<file path="src/rtl/instr_sequencer_pkg.sv">
// instr_sequencer_pkg: shared types and constants for the instruction sequencer.
// The sequencer only inspects the opcode nibble for HALT and, with SEQ_TRAP_EN
// defined, for the illegal range; everything else comes from the decoder.
package instr_sequencer_pkg;

   // Sequencer phases
   typedef enum logic [2:0] {
      S_IDLE   = 3'd0,
      S_FETCH  = 3'd1,
      S_DECODE = 3'd2,
      S_EXEC   = 3'd3,
      S_MEM    = 3'd4,
      S_WB     = 3'd5
   } state_t;

   // Opcode nibble values (instr[7:4])
   localparam logic [3:0] OP_ADD    = 4'h0;
   localparam logic [3:0] OP_SUB    = 4'h1;
   localparam logic [3:0] OP_LOAD   = 4'h8;
   localparam logic [3:0] OP_STORE  = 4'h9;
   localparam logic [3:0] OP_ILL_LO = 4'hA;
   localparam logic [3:0] OP_ILL_HI = 4'hE;
   localparam logic [3:0] OP_HALT   = 4'hF;

   localparam int         PC_W_DEFAULT     = 8;
   localparam logic [7:0] RESET_PC_DEFAULT = 8'h00;

   // Per-cycle control strobes produced by the phase logic
   typedef struct packed {
      logic imem_req;
      logic dmem_req;
      logic dmem_we;
      logic rf_we;
      logic retire;
      logic pc_inc;
      logic set_halt;
   } seq_ctl_t;

   function automatic logic is_halt(input logic [7:0] ins);
      return ins[7:4] == OP_HALT;
   endfunction

   function automatic logic is_illegal(input logic [7:0] ins);
      return (ins[7:4] >= OP_ILL_LO) && (ins[7:4] <= OP_ILL_HI);
   endfunction

endpackage

</file>
<file path="src/rtl/instr_sequencer_if.sv">
// instr_sequencer_if: instruction-fetch and data-memory handshakes.
// master = sequencer side, slave = memory side. PC_W must match the sequencer.
interface instr_sequencer_if #(
   parameter int PC_W = 8
);
   logic            imem_req;
   logic [PC_W-1:0] imem_addr;
   logic [7:0]      imem_rdata;
   logic            imem_ack;
   logic            dmem_req;
   logic            dmem_we;
   logic            dmem_ack;

   modport master (
      output imem_req, imem_addr, dmem_req, dmem_we,
      input  imem_rdata, imem_ack, dmem_ack
   );

   modport slave (
      input  imem_req, imem_addr, dmem_req, dmem_we,
      output imem_rdata, imem_ack, dmem_ack
   );
endinterface

</file>
<file path="src/rtl/instr_sequencer_pc_reg.sv">
// instr_sequencer_pc_reg: program counter, loads RESET_PC on reset and
// increments (wrapping modulo 2^PC_W) when i_inc is high.
module instr_sequencer_pc_reg #(
   parameter int              PC_W     = 8,
   parameter logic [PC_W-1:0] RESET_PC = '0
) (
   input  logic            clk,
   input  logic            reset,
   input  logic            i_inc,
   output logic [PC_W-1:0] o_pc
);
   localparam logic [PC_W-1:0] PC_ONE = {{(PC_W-1){1'b0}}, 1'b1};

   logic [PC_W-1:0] r_pc;

   // pc register: natural binary wrap on overflow
   always_ff @(posedge clk) begin
      if (reset)      r_pc <= RESET_PC;
      else if (i_inc) r_pc <= r_pc + PC_ONE;
   end

   assign o_pc = r_pc;
endmodule

</file>
<file path="src/rtl/instr_sequencer.sv">
// instr_sequencer: multi-cycle fetch / decode / execute / memory / writeback
// sequencer for the 8-bit-instruction core. Holds the instruction register,
// gates the decoder's reg_write and memory strobes so each fires once per
// instruction, and pulses o_retire on completion.
// Optional feature: define SEQ_TRAP_EN to treat opcodes 4'hA..4'hE as illegal
// (adds the sticky o_trap output); otherwise they run as NOPs.
module instr_sequencer
   import instr_sequencer_pkg::*;
#(
   parameter int              PC_W     = PC_W_DEFAULT,
   parameter logic [PC_W-1:0] RESET_PC = PC_W'(RESET_PC_DEFAULT)
) (
   input  logic              clk,
   input  logic              reset,
   input  logic              i_run,
   instr_sequencer_if.master bus,
   input  logic              i_dec_reg_write,
   input  logic              i_dec_mem_read,
   input  logic              i_dec_mem_write,
   output logic [7:0]        o_instr,
   output logic              o_rf_we,
   output logic [PC_W-1:0]   o_pc,
   output logic              o_retire,
   output logic              o_halted,
   output logic              o_busy
`ifdef SEQ_TRAP_EN
   ,
   output logic              o_trap
`endif
);

   state_t          r_state;
   state_t          w_next;
   seq_ctl_t        w_ctl;
   logic            w_done;
   logic [7:0]      r_instr;
   logic            r_halted;
   logic [PC_W-1:0] w_pc;
`ifdef SEQ_TRAP_EN
   logic            w_set_trap;
   logic            r_trap;
`endif

   // State register
   always_ff @(posedge clk) begin
      if (reset) r_state <= S_IDLE;
      else       r_state <= w_next;
   end

   // Next-state and strobe generation; strobes are forced low while in reset
   // so a handshake interrupted by reset never retires or writes anything.
   always_comb begin
      w_next = r_state;
      w_ctl  = '0;
      w_done = 1'b0;
`ifdef SEQ_TRAP_EN
      w_set_trap = 1'b0;
`endif
      case (r_state)
         S_IDLE: begin
            if (i_run && !r_halted) w_next = S_FETCH;
         end
         S_FETCH: begin
            // address is pc itself, so it stays stable until ack
            w_ctl.imem_req = 1'b1;
            if (bus.imem_ack) w_next = S_DECODE;
         end
         S_DECODE: begin
            if (is_halt(r_instr)) begin
               // HALT retires but leaves pc pointing at itself
               w_ctl.set_halt = 1'b1;
               w_ctl.retire   = 1'b1;
               w_next         = S_IDLE;
            end
`ifdef SEQ_TRAP_EN
            else if (is_illegal(r_instr)) begin
               w_set_trap     = 1'b1;
               w_ctl.set_halt = 1'b1;
               w_next         = S_IDLE;
            end
`endif
            else begin
               w_next = S_EXEC;
            end
         end
         S_EXEC: begin
            if (i_dec_mem_read || i_dec_mem_write) w_next = S_MEM;
            else if (i_dec_reg_write)              w_next = S_WB;
            else                                   w_done = 1'b1;
         end
         S_MEM: begin
            // request held until ack; run dropping does not withdraw it
            w_ctl.dmem_req = 1'b1;
            w_ctl.dmem_we  = i_dec_mem_write;
            if (bus.dmem_ack) begin
               if (i_dec_reg_write) w_next = S_WB;
               else                 w_done = 1'b1;
            end
         end
         S_WB: begin
            w_ctl.rf_we = 1'b1;
            w_done      = 1'b1;
         end
         default: w_next = S_IDLE;
      endcase

      if (w_done) begin
         w_ctl.retire = 1'b1;
         w_ctl.pc_inc = 1'b1;
         w_next       = i_run ? S_FETCH : S_IDLE;
      end

      if (reset) begin
         w_ctl = '0;
`ifdef SEQ_TRAP_EN
         w_set_trap = 1'b0;
`endif
      end
   end

   // Instruction register, captured on the fetch ack
   always_ff @(posedge clk) begin
      if (reset)                                  r_instr <= 8'h00;
      else if (r_state == S_FETCH && bus.imem_ack) r_instr <= bus.imem_rdata;
   end

   // Sticky halt flag, cleared only by reset
   always_ff @(posedge clk) begin
      if (reset)               r_halted <= 1'b0;
      else if (w_ctl.set_halt) r_halted <= 1'b1;
   end

`ifdef SEQ_TRAP_EN
   // Sticky trap flag, cleared only by reset
   always_ff @(posedge clk) begin
      if (reset)           r_trap <= 1'b0;
      else if (w_set_trap) r_trap <= 1'b1;
   end

   assign o_trap = r_trap;
`endif

   instr_sequencer_pc_reg #(
      .PC_W     (PC_W),
      .RESET_PC (RESET_PC)
   ) u_pc (
      .clk   (clk),
      .reset (reset),
      .i_inc (w_ctl.pc_inc),
      .o_pc  (w_pc)
   );

   assign bus.imem_req  = w_ctl.imem_req;
   assign bus.imem_addr = w_pc;
   assign bus.dmem_req  = w_ctl.dmem_req;
   assign bus.dmem_we   = w_ctl.dmem_we;
   assign o_instr       = r_instr;
   assign o_rf_we       = w_ctl.rf_we;
   assign o_pc          = w_pc;
   assign o_retire      = w_ctl.retire;
   assign o_halted      = r_halted;
   assign o_busy        = (r_state != S_IDLE);

endmodule

</file>
<file path="src/flat_wrapper.sv">
// flat-port wrapper written by rule: the top's interface ports become plain ports
module instr_sequencer_flat import instr_sequencer_pkg::*;
#(
   parameter int              PC_W     = PC_W_DEFAULT,
   parameter logic [PC_W-1:0] RESET_PC = PC_W'(RESET_PC_DEFAULT)
)
  (clk, reset, i_run, i_dec_reg_write, i_dec_mem_read, i_dec_mem_write, o_instr, o_rf_we, o_pc, o_retire, o_halted, o_busy, bus_imem_req, bus_imem_addr, bus_dmem_req, bus_dmem_we, bus_imem_rdata, bus_imem_ack, bus_dmem_ack);
  instr_sequencer_if #(.PC_W(PC_W)) bus_i ();
  input  logic clk;
  input  logic reset;
  input  logic i_run;
  input  logic i_dec_reg_write;
  input  logic i_dec_mem_read;
  input  logic i_dec_mem_write;
  output logic [7:0] o_instr;
  output logic o_rf_we;
  output logic [PC_W-1:0] o_pc;
  output logic o_retire;
  output logic o_halted;
  output logic o_busy;
  output wire logic [$bits(bus_i.imem_req)-1:0] bus_imem_req;
  output wire logic [$bits(bus_i.imem_addr)-1:0] bus_imem_addr;
  output wire logic [$bits(bus_i.dmem_req)-1:0] bus_dmem_req;
  output wire logic [$bits(bus_i.dmem_we)-1:0] bus_dmem_we;
  input wire logic [$bits(bus_i.imem_rdata)-1:0] bus_imem_rdata;
  input wire logic [$bits(bus_i.imem_ack)-1:0] bus_imem_ack;
  input wire logic [$bits(bus_i.dmem_ack)-1:0] bus_dmem_ack;
  assign bus_imem_req = bus_i.imem_req;
  assign bus_imem_addr = bus_i.imem_addr;
  assign bus_dmem_req = bus_i.dmem_req;
  assign bus_dmem_we = bus_i.dmem_we;
  assign bus_i.imem_rdata = bus_imem_rdata;
  assign bus_i.imem_ack = bus_imem_ack;
  assign bus_i.dmem_ack = bus_dmem_ack;
  instr_sequencer #(.PC_W(PC_W), .RESET_PC(RESET_PC)) u_core (.clk(clk), .reset(reset), .i_run(i_run), .bus(bus_i), .i_dec_reg_write(i_dec_reg_write), .i_dec_mem_read(i_dec_mem_read), .i_dec_mem_write(i_dec_mem_write), .o_instr(o_instr), .o_rf_we(o_rf_we), .o_pc(o_pc), .o_retire(o_retire), .o_halted(o_halted), .o_busy(o_busy));
endmodule
</file>
<file path="config.mk">
export PLATFORM = ihp-sg13g2
export DESIGN_NAME = instr_sequencer_flat
export DESIGN_NICKNAME = d
export VERILOG_FILES = /design/src/rtl/instr_sequencer_pkg.sv /design/src/rtl/instr_sequencer_if.sv /design/src/rtl/instr_sequencer_pc_reg.sv /design/src/rtl/instr_sequencer.sv /design/src/flat_wrapper.sv
export SDC_FILE = /design/constraint.sdc
export NUM_CORES = 1
export LEC_CHECK = 0
export ABC_AREA = 1
export BUFFER_PORTS_ARGS = -buffer_cell sg13g2_buf_2
export CORE_AREA = 18 18 81 84
export DETAILED_ROUTE_END_ITERATION = 8
export DIE_AREA = 0 0 99 102
export HOLD_SLACK_MARGIN = 0.02
export PLACE_DENSITY = 0.85
export RECOVER_POWER = 25
export SLEW_MARGIN = 0
export SYNTH_ARGS = -nofsm -noshare
export SYNTH_HDL_FRONTEND = slang
export SYNTH_SLANG_ARGS = --single-unit
</file>
<file path="constraint.sdc">
create_clock -name clk -period 2.8 [get_ports clk]
set_input_delay 0.42 -clock clk [delete_from_list [all_inputs] [get_ports clk]]
set_output_delay 0.42 -clock clk [all_outputs]
set_load 0.01 [all_outputs]
</file>
==> reports/qor.yml, run 1 <==
status: "finished clean"
cts_buffers: 5
antenna_cells: 0
coreArea_um2: 4010
rr_worst_depth: 9
ys_warn_count: 1
via_per_inst: 4.925
antenna_found_initial: 0
drv_cap: 0
leakage_nw: 97.25
clock_path_buffers: 2
num_tap_cells: 0
netlist_area_um2: 2076
hold_end: "u_core.o_instr[3]"
grt_overflow_total: 0
finalWorstSetupSlack_ns: 1.171
grt_pass1_wl_um: 6552
final.fill_count: 237
worst_pin_slew_ns: 0.1972
min_from: "u_core.o_instr[3]"
switching_power_mw: 0.1241
grt_usage_pct: 6.091
power_density_nw_per_um2: 234.8
tns_ns: 0
fin_crit_ns: 1.629
path_clk_slew_ns: 0.06
mostFrequentLayoutCells: "buf_2 (41), inv_1 (22), dfrbpq_1 (20), tiehi (20), nand2_1 (19)"
ant_nets: 0
ctsResizeCount: 0
fin_worst_skew_ns: 0.004654
fp.dieH_um: 102
synth-seq-area-share_pct: 47.20
grt_max_degree: 9
dr.pass1.iters: 4
cp-start-kind: "flop"
cts_setup_buffers: 0
r2r-start: "u_core.r_state[1]"
port_buffers: 46
clock_latency_ns: 0.20
synth_top_area_share_pct: 47.20
area_delta_synth_final_pct: 24.30
dp.cells: 208
dieArea_um2: 10100
finalHoldViolations: 0
clockPowerShare_pct: 15.8
wl_um: 4102
drive_above_1_share_pct: 27.23
dp_hpwl_um: 3440
worst_ep_arrival_time_ns: 1.21
pwr-share-seq_pct: 69.5
holdWs_ns: 0.2938
p_sw_share_pct: 20.49
num_rows: 17
die_x_um: 99
cts_root_buf: "buf_2"
internal-power_mw: 0.4816
routabilityCongestion: 0.5275
crit_required_ns: 2.38
cts_sinks: 20
hold_buffers: 0
fin_cells: 213
drv_fanout: 0
ys_ff_latch: 20
ff_latch_area_um2: 979.8
h-tree-depth: 2
final_common_cell: "buf_2"
whs_path_depth: 2
wire_per_inst_um: 19.26
setup_violations: 0
final_net_count: 231
hold_class: "reg -> reg"
endpoint_kind: "output pin"
netlist_instances: 149
yosysUniqueCellTypes: 24
synth-main-ff-cell: "dfrbpq_1"
peakVddDrop_uv: 5927
finalCritPeriodShare_pct: 58.19
grt_pass1_vias: 1036
initial_core_util_pct: 51.76
rsz0062_at_grt: "false"
critical_path_class: "reg -> out"
multi_input_area_um2: 821.9
slew_viol_final: 0
cp_max_fo: 5
yosys.area.top_type: "dfrbpq_1"
io_pins: 47
place_worst_setup_slack_ns: 1.304
pwr-share-comb_pct: 14.6
initialDrtViolationCount: 49
route.detailed.drc: 0
vias: 1049
r2r_slack_ns: 1.48
max_slew_margin_pct: 92.14
synth.area.top_cells: "dfrbpq_1 (47%), a21oi_1 (7.4%), nand2_1 (6.6%)"
synthesis.area_per_instance_um2: 13.93
max_clock_freq_ghz: 0.6137
cts_tree: "built"
worst_r2r_endpoint: "u_core.u_pc.o_pc[3]"
## cells in the mapped netlist, types with 3 or more instances
library cell and n:
inv_1 22, dfrbpq_1 20, nand2_1 19, a21oi_1 17, nor2_1 13, o21ai_1 11, buf_1 9, nand2_2 6
nand3_1 5, nor3_1 4, nor2_2 3, nor3_2 3
## layout make-up
class,instances,share of cell area (%)
Sequential cell,20,37.97
Multi-Input combinational cell,91,31.86
Timing Repair Buffer,52,17.16
Inverter,25,5.626
Tie cell,20,5.626
Clock buffer,5,1.758
## power groups by stage
stage                     sequential, mW  clock [mW]  combinational (mW)
after floorplan                    0.429           0              0.0552
final                              0.421      0.0960              0.0885
after detailed placement           0.428           0              0.0905
after global routing               0.422       0.113               0.101
after CTS                          0.421       0.101              0.0908
after global placement             0.427           0              0.0880
## state kept, by name, indices dropped and copies added, names as in the netlist
name and flops:
u_core.u_pc.o_pc 8, u_core.o_halted 1, u_core.o_instr 8, u_core.r_state 3
## routing by layer
layer   part of all wire [%]  wire [um]  GRT usage, %
Metal4                   3.2        130        0.2351
Metal3                    40       1660         8.361
Metal5                     0          0             0
Metal2                    56       2312         16.64
## metrics by stage
stage	util, %	total power, mW	cell area, um^2
after floorplan	-	0.4841	2214
after global placement	63.76	0.5153	2556
after detailed placement	63.76	0.5189	2556
after CTS	64.89	0.6129	2602
after global routing	64.34	0.6367	2580
final	64.34	0.6057	2580
## cells by family (layout without fill, tap and decap cells)
kind of cell,after synthesis,after routing,share of synthesized area (%)
simple gates,61,61,26.31
buf+inv,37,82,12.68
compound gates,30,30,13.46
flops,20,20,47.20
other cells,1,20,0.3497
## critical path, stage by stage (launching register included)
cell and delay [ns]:
dfrbpq_1 0.27, inv_4 0.04, nor2_1 0.14, nand3_1 0.17, nand2_2 0.07, a21oi_1 0.12, o21ai_1 0.11, buf_2 0.11
## how the worst max path moves through the flow
stage	from	to	slack, ns	depth (start not counted)
detailed placement	i_dec_mem_write	o_retire	1.30	7
CTS	u_core.r_state[1]	o_retire	1.25	7
floorplan	i_dec_mem_write	o_retire	1.51	5
global placement	i_dec_mem_write	o_retire	1.37	7
global route	u_core.r_state[1]	o_retire	1.06	7
finish	u_core.r_state[1]	o_retire	1.17	7
Note: power is estimated with default switching activity, not from simulation.
==> inputs of run 2 (changes only) <==
--- a/config.mk
+++ b/config.mk
@@ -7,11 +7,10 @@
 export LEC_CHECK = 0
 export ABC_AREA = 1
 export BUFFER_PORTS_ARGS = -buffer_cell sg13g2_buf_2
-export CORE_AREA = 18 18 81 84
+export CORE_UTILIZATION = 50
 export DETAILED_ROUTE_END_ITERATION = 8
-export DIE_AREA = 0 0 99 102
 export HOLD_SLACK_MARGIN = 0.02
-export PLACE_DENSITY = 0.85
+export PLACE_DENSITY = 0.81
 export RECOVER_POWER = 25
 export SLEW_MARGIN = 0
 export SYNTH_ARGS = -nofsm -noshare
==> constraint.sdc (replaced) <==
create_clock -name clk -period 1.6 [get_ports clk]
set_input_delay 0.24 -clock clk [delete_from_list [all_inputs] [get_ports clk]]
set_output_delay 0.24 -clock clk [all_outputs]
set_load 0.01 [all_outputs]
==> reports/qor.yml, run 2 (synthesis results as in run 1) <==
final_common_cell: "buf_2"  # unchanged
initialDrtViolationCount: 54  # was 49
path_clk_slew_ns: 0.06  # about the same
final_net_count: 231  # unchanged
cp_max_fo: 5  # unchanged
cp_top_family: "simple AND/OR/NAND/NOR gates"  # unchanged
fin_crit_ns: 1.347
cts_buffers: 5  # unchanged
status: "finished clean"  # unchanged
holdWs_ns: 0.2522  # was 0.2938 ns
min_from: "bus_imem_rdata[7]"  # was u_core.o_instr[3]
clock_latency_ns: 0.19  # was 0.20 ns
hold_buffers: 0  # unchanged
whs_path_depth: 3  # was 2
endpoint_kind: "output pin"  # unchanged
fin_worst_skew_ns: 0.004604  # was 0.004654 ns
port_buffers: 46  # unchanged
cts_tree: "built"  # unchanged
rsz0062_at_grt: "false"  # unchanged
cts_setup_buffers: 0  # unchanged
dr.pass1.iters: 4  # unchanged
leakage_nw: 92.04  # was 97.25 nW
r2r-start: "u_core.r_state[1]"  # unchanged
switching_power_mw: 0.2131  # was 0.1241 mW
grt_overflow_total: 0  # unchanged
die_x_um: 99.43  # was 99 um
h-tree-depth: 2  # unchanged
ctsResizeCount: 0  # unchanged
drv_fanout: 0  # unchanged
fp.dieH_um: 99.43  # was 102 um
dp_hpwl_um: 3456  # was 3440 um
rr_worst_depth: 9  # unchanged
cts_root_buf: "buf_2"  # unchanged
postPlaceCellArea_um2: 2556  # unchanged
internal-power_mw: 0.8423  # was 0.4816 mW
coreArea_um2: 3861  # was 4010 um^2
peakVddDrop_uv: 3683  # was 5927 uV
multi_input_area_um2: 825.6  # was 821.9 um^2
clock_path_buffers: 2  # unchanged
ant_nets: 0  # unchanged
finalCritPeriodShare_pct: 84.18
route.detailed.drc: 0  # unchanged
finalWorstSetupSlack_ns: 0.2531  # was 1.171 ns
cp_cell_sequence: "inv_4, nor2_2, nand3_1, nand2_2, a21oi_1, o21ai_1, buf_2"  # was inv_4, nor2_1, nand3_1, nand2_2, a21oi_1, o21ai_1, buf_2
worst_pin_slew_ns: 0.1892  # was 0.1972 ns
grt_pass1_wl_um: 6393  # was 6552 um
max_stage_delay_ns: 0.26  # was 0.27 ns
area_delta_synth_final_pct: 24.30  # unchanged
crit_buf_inv: 2  # unchanged
antenna_cells: 0  # unchanged
tns_ns: 0  # unchanged
max_clock_freq_ghz: 0.7425
io_pins: 47  # unchanged
pwr-share-seq_pct: 69.9  # was 69.5%
crit_path_top_delay_cell: "dfrbpq_1"  # unchanged
wire_per_inst_um: 19.29  # was 19.26 um
p_sw_share_pct: 20.19  # was 20.49%
setup_violations: 0  # unchanged
hold_class: "in -> reg"  # was reg -> reg
finalHoldViolations: 0  # unchanged
antenna_found_initial: 0  # unchanged
wl_metal3_um: 1657  # was 1660 um
final.fill_count: 205  # was 237
wl_metal4_um: 94  # was 130 um
num_tap_cells: 0  # unchanged
via_per_inst: 4.948  # was 4.925
dieArea_um2: 9886  # was 10100 um^2
grt_pass1_vias: 1034  # was 1036
worst_ep_arrival_time_ns: 1.11  # was 1.21 ns
drive_above_1_share_pct: 26.76  # was 27.23%
metal2Wirelength_um: 2356  # was 2312 um
total_power_mw: 1.055  # was 0.6057 mW
place_worst_setup_slack_ns: 0.4020  # was 1.304 ns
crit_required_ns: 1.36  # was 2.38 ns
wl_um: 4108  # was 4102 um
clockPowerShare_pct: 15.5  # was 15.8%
worst_r2r_endpoint: "u_core.u_pc.o_pc[3]"  # unchanged
hold_end: "u_core.o_instr[7]"  # was u_core.o_instr[3]
power_density_nw_per_um2: 409.1  # was 234.8 nW/um^2
critical_path_class: "reg -> out"  # unchanged
ff_latch_area_um2: 979.8  # unchanged
max_slew_margin_pct: 92.45  # was 92.14%
finalInstanceArea_um2: 2580  # unchanged
cts_sinks: 20  # unchanged
grt_max_degree: 9  # unchanged
slew_viol_final: 0  # unchanged
initial_core_util_pct: 53.76  # was 51.76%
r2r_slack_ns: 0.36  # was 1.48 ns
cp-start-kind: "flop"  # unchanged
routabilityCongestion: 0.5083  # was 0.5275
drv_cap: 0  # unchanged
num_rows: 16  # was 17
pwr-share-comb_pct: 14.6  # about the same
grt_usage_pct: 6.099  # was 6.091%
vias: 1054  # was 1049
mostFrequentLayoutCells: "buf_2 (39), inv_1 (22), dfrbpq_1 (20), tiehi (20), nand2_1 (19)"  # was buf_2 (41), inv_1 (22), dfrbpq_1 (20), tiehi (20), nand2_1 (19)
## run 2: cell count changes in the layout (fill, tap and decap cells not counted)
cell    before  now
buf_1       16   18
buf_2       41   39
nor2_1      14   13
nor2_2       2    3
## run 2: tightest hold or removal path: stages
cell and delay (ns):
buf_2 0.06, o21ai_1 0.09, a21oi_1 0.03
## run 2: worst max-delay path by stage
stage | startpoint | endpoint | slack (ns) | depth (start not counted)
6_report | u_core.r_state[1] | o_retire | 0.25 | 7
5_1_grt | u_core.r_state[1] | o_retire | 0.14 | 7
4_1_cts | u_core.r_state[1] | o_retire | 0.24 | 7
3_5_place_dp | i_dec_mem_write | u_core.u_pc.o_pc[3] | 0.40 | 9
3_3_place_gp | i_dec_mem_write | u_core.u_pc.o_pc[3] | 0.48 | 9
2_1_floorplan | u_core.r_state[1] | o_retire | 0.63 | 6
## run 2: metrics by stage
step           instances  util, %
4_1_cts              213    67.39
5_1_grt              213    66.82
6_report             213    66.82
3_5_place_dp         208    66.21
3_3_place_gp         208    66.21
2_1_floorplan        168        -
## run 2: layout make-up
| cell class | count | share of cell area (%) |
|---|---|---|
| Clock buffer | 5 | 1.758 |
| Inverter | 25 | 5.626 |
| Sequential cell | 20 | 37.97 |
| Tie cell | 20 | 5.626 |
| Multi-Input combinational cell | 91 | 32.00 |
| Timing Repair Buffer | 52 | 17.02 |
## run 2: per-layer routing
| metal | GRT usage (%) | part of all wire (%) |
|---|---|---|
| Metal2 | 17.23 | 57 |
| Metal3 | 8.317 | 40 |
| Metal4 | 0 | 2.3 |
| Metal5 | 0 | 0 |
## run 2: power groups by stage
stage	Combinational [mW]	Clock, mW	Sequential, mW
5_1_grt	0.176	0.187	0.740
2_1_floorplan	0.0966	0	0.751
3_3_place_gp	0.152	0	0.748
4_1_cts	0.159	0.167	0.738
3_5_place_dp	0.158	0	0.750
6_report	0.155	0.163	0.738
==> inputs of run 3 (changes only) <==
--- a/config.mk
+++ b/config.mk
@@ -7,10 +7,10 @@
 export LEC_CHECK = 0
 export ABC_AREA = 1
 export BUFFER_PORTS_ARGS = -buffer_cell sg13g2_buf_2
-export CORE_UTILIZATION = 50
+export CORE_UTILIZATION = 45
 export DETAILED_ROUTE_END_ITERATION = 8
 export HOLD_SLACK_MARGIN = 0.02
-export PLACE_DENSITY = 0.81
+export PLACE_DENSITY = 0.76
 export RECOVER_POWER = 25
 export SLEW_MARGIN = 0
 export SYNTH_ARGS = -nofsm -noshare
==> constraint.sdc (replaced) <==
create_clock -name clk -period 1.1 [get_ports clk]
set_input_delay 0.165 -clock clk [delete_from_list [all_inputs] [get_ports clk]]
set_output_delay 0.165 -clock clk [all_outputs]
set_load 0.01 [all_outputs]
==> reports/qor.yml, run 3 (synthesis results as in run 1) <==
crit_required_ns: 0.94  # was 1.36 ns
grt_pass1_wl_um: 7149  # was 6393 um
num_tap_cells: 0  # unchanged
fin_worst_skew_ns: 0.01009  # was 0.004604 ns
final.fill_count: 232  # was 205
ant_nets: 0  # unchanged
cts_sinks: 20  # unchanged
place_worst_setup_slack_ns: 0.04788  # was 0.4020 ns
num_rows: 17  # was 16
initial_core_util_pct: 48.07  # was 53.76%
wire_per_inst_um: 19.60  # was 19.29 um
finalInstanceArea_um2: 2856  # was 2580 um^2
worst_r2r_endpoint: "u_core.r_state[0]"  # was u_core.u_pc.o_pc[3]
routabilityCongestion: 0.5285  # was 0.5083
grt_usage_pct: 6.206  # was 6.099%
whs_path_depth: 3  # unchanged
clock_latency_ns: 0.19  # about the same
route.detailed.drc: 0  # unchanged
worst_ep_arrival_time_ns: 0.98  # was 1.11 ns
hold_buffers: 0  # unchanged
min_from: "bus_imem_rdata[5]"  # was bus_imem_rdata[7]
io_pins: 47  # unchanged
cts_tree: "built"  # unchanged
rsz0062_at_grt: "true"  # was false
dp_hpwl_um: 3546  # was 3456 um
grt_overflow_total: 0  # unchanged
peakVddDrop_uv: 3787  # was 3683 uV
cp-start-kind: "flop"  # unchanged
critical_path_class: "reg -> out"  # unchanged
coreArea_um2: 4318  # was 3861 um^2
hold_class: "in -> reg"  # unchanged
pwr-share-comb_pct: 18.3  # was 14.6%
drv_fanout: 0  # unchanged
internal-power_mw: 1.272  # was 0.8423 mW
total_power_mw: 1.607  # was 1.055 mW
max_slew_margin_pct: 93.03  # was 92.45%
postPlaceCellArea_um2: 2595  # was 2556 um^2
cts_root_buf: "buf_2"  # unchanged
rr_worst_depth: 12  # was 9
max_clock_freq_ghz: 0.8756
cp_max_fo: 3  # was 5
final_net_count: 253  # was 231
mostFrequentLayoutCells: "buf_2 (45), buf_1 (30), inv_1 (21)"  # was buf_2 (39), inv_1 (22), dfrbpq_1 (20), tiehi (20), nand2_1 (19)
status: "finished, violations left"  # was finished clean
clockPowerShare_pct: 14.8  # was 15.5%
r2r_slack_ns: 0.02  # was 0.36 ns
power_density_nw_per_um2: 562.8  # was 409.1 nW/um^2
drive_above_1_share_pct: 34.04  # was 26.76%
clock_path_buffers: 2  # unchanged
antenna_found_initial: 0  # unchanged
area_delta_synth_final_pct: 37.59  # was 24.30%
fp.dieH_um: 102.9  # was 99.43 um
setup_violations: 1  # was 0
fin_crit_ns: 1.142
violations: "negative setup slack"
h-tree-depth: 2  # unchanged
r2r-start: "u_core.r_state[1]"  # unchanged
cts_buffers: 5  # unchanged
pwr-share-seq_pct: 66.9  # was 69.9%
dr.pass1.iters: 4  # unchanged
finalCritPeriodShare_pct: 103.8
vias: 1153  # was 1054
antenna_cells: 0  # unchanged
finalWorstSetupSlack_ns: -0.04205  # was 0.2531 ns
grt_max_degree: 9  # unchanged
slew_viol_final: 0  # unchanged
worst_pin_slew_ns: 0.1747  # was 0.1892 ns
drv_cap: 0  # unchanged
hold_end: "u_core.o_instr[5]"  # was u_core.o_instr[7]
ff_latch_area_um2: 987.0  # was 979.8 um^2
path_clk_slew_ns: 0.06  # about the same
startpoint: "u_core.r_state[1]"  # unchanged
dieArea_um2: 10590  # was 9886 um^2
wl_um: 4607  # was 4108 um
die_x_um: 102.9  # was 99.43 um
via_per_inst: 4.906  # was 4.948
leakage_nw: 106.6  # was 92.04 nW
port_buffers: 46  # unchanged
finalHoldViolations: 0  # unchanged
multi_input_area_um2: 865.5  # was 825.6 um^2
switching_power_mw: 0.3353  # was 0.2131 mW
endpoint_kind: "output pin"  # unchanged
holdWs_ns: 0.1804  # was 0.2522 ns
initialDrtViolationCount: 67  # was 54
p_sw_share_pct: 20.86  # was 20.19%
grt_pass1_vias: 1117  # was 1034
final_common_cell: "buf_2"  # unchanged
## run 3: cell types whose count changed in the layout (fill, tap and decap cells not counted), moves of 2 or more
cell,change
nor3_2,+2
dfrbpq_1,-4
buf_8,+3
nand2_1,-2
a21oi_1,-2
buf_2,+6
nand2_2,+2
dfrbpq_2,+4
nor3_1,-2
buf_1,+12
a21oi_2,+2
## run 3: how the worst max path moves through the flow
stage,cells after the start,to
floorplan,10,u_core.u_pc.o_pc[7]
global placement,7,u_core.u_pc.o_pc[7]
detailed placement,9,u_core.u_pc.o_pc[0]
CTS,7,o_retire
global route,5,o_retire
finish,7,o_retire
## run 3: final cells by class
cell class                 instances  area share [%]
sequential                        20           34.56
multi-input combinational         91           30.30
timing repair buffer              74           23.32
inverter                          25           5.146
tie                               20           5.083
clock buffer                       5           1.588
## run 3: repair_timing
item,4_1_cts,5_1_grt
setup buffers,12,11
setup endpoints to repair,4,20
gates resized for setup,7,12
pin swaps,4,7
## run 3: critical path: stages (launching register included)
cell and delay (ns):
dfrbpq_2 0.23, inv_4 0.03, nor2_2 0.06, nand3_1 0.11, nand2_2 0.07, a21oi_2 0.06
o21ai_1 0.10, buf_2 0.11
## run 3: power by group through the flow
stage                     sequential (mW)  combinational [mW]  clock, mW
after floorplan                      1.09               0.141          0
after global placement               1.09               0.229          0
after detailed placement             1.09               0.237          0
after CTS                            1.07               0.263      0.253
after global routing                 1.08               0.327      0.281
final                                1.08               0.294      0.238
## run 3: routing by layer
layer   track usage, %  up-vias  wire (um)
Metal1               -      627          -
Metal2           16.74      478       2504
Metal3           8.731       46       1854
Metal4          0.5074        2        242
Metal5               0        -          5
## run 3: per-stage QoR
| step | TNS, ns | utilization, % | cells |
|---|---|---|---|
| after floorplan | 0 | - | 168 |
| after global placement | 0 | 60.08 | 211 |
| after detailed placement | 0 | 60.08 | 211 |
| after CTS | -0.01564 | 63.82 | 227 |
| after global routing | -0.2722 | 66.13 | 235 |
| final | -0.04205 | 66.13 | 235 |
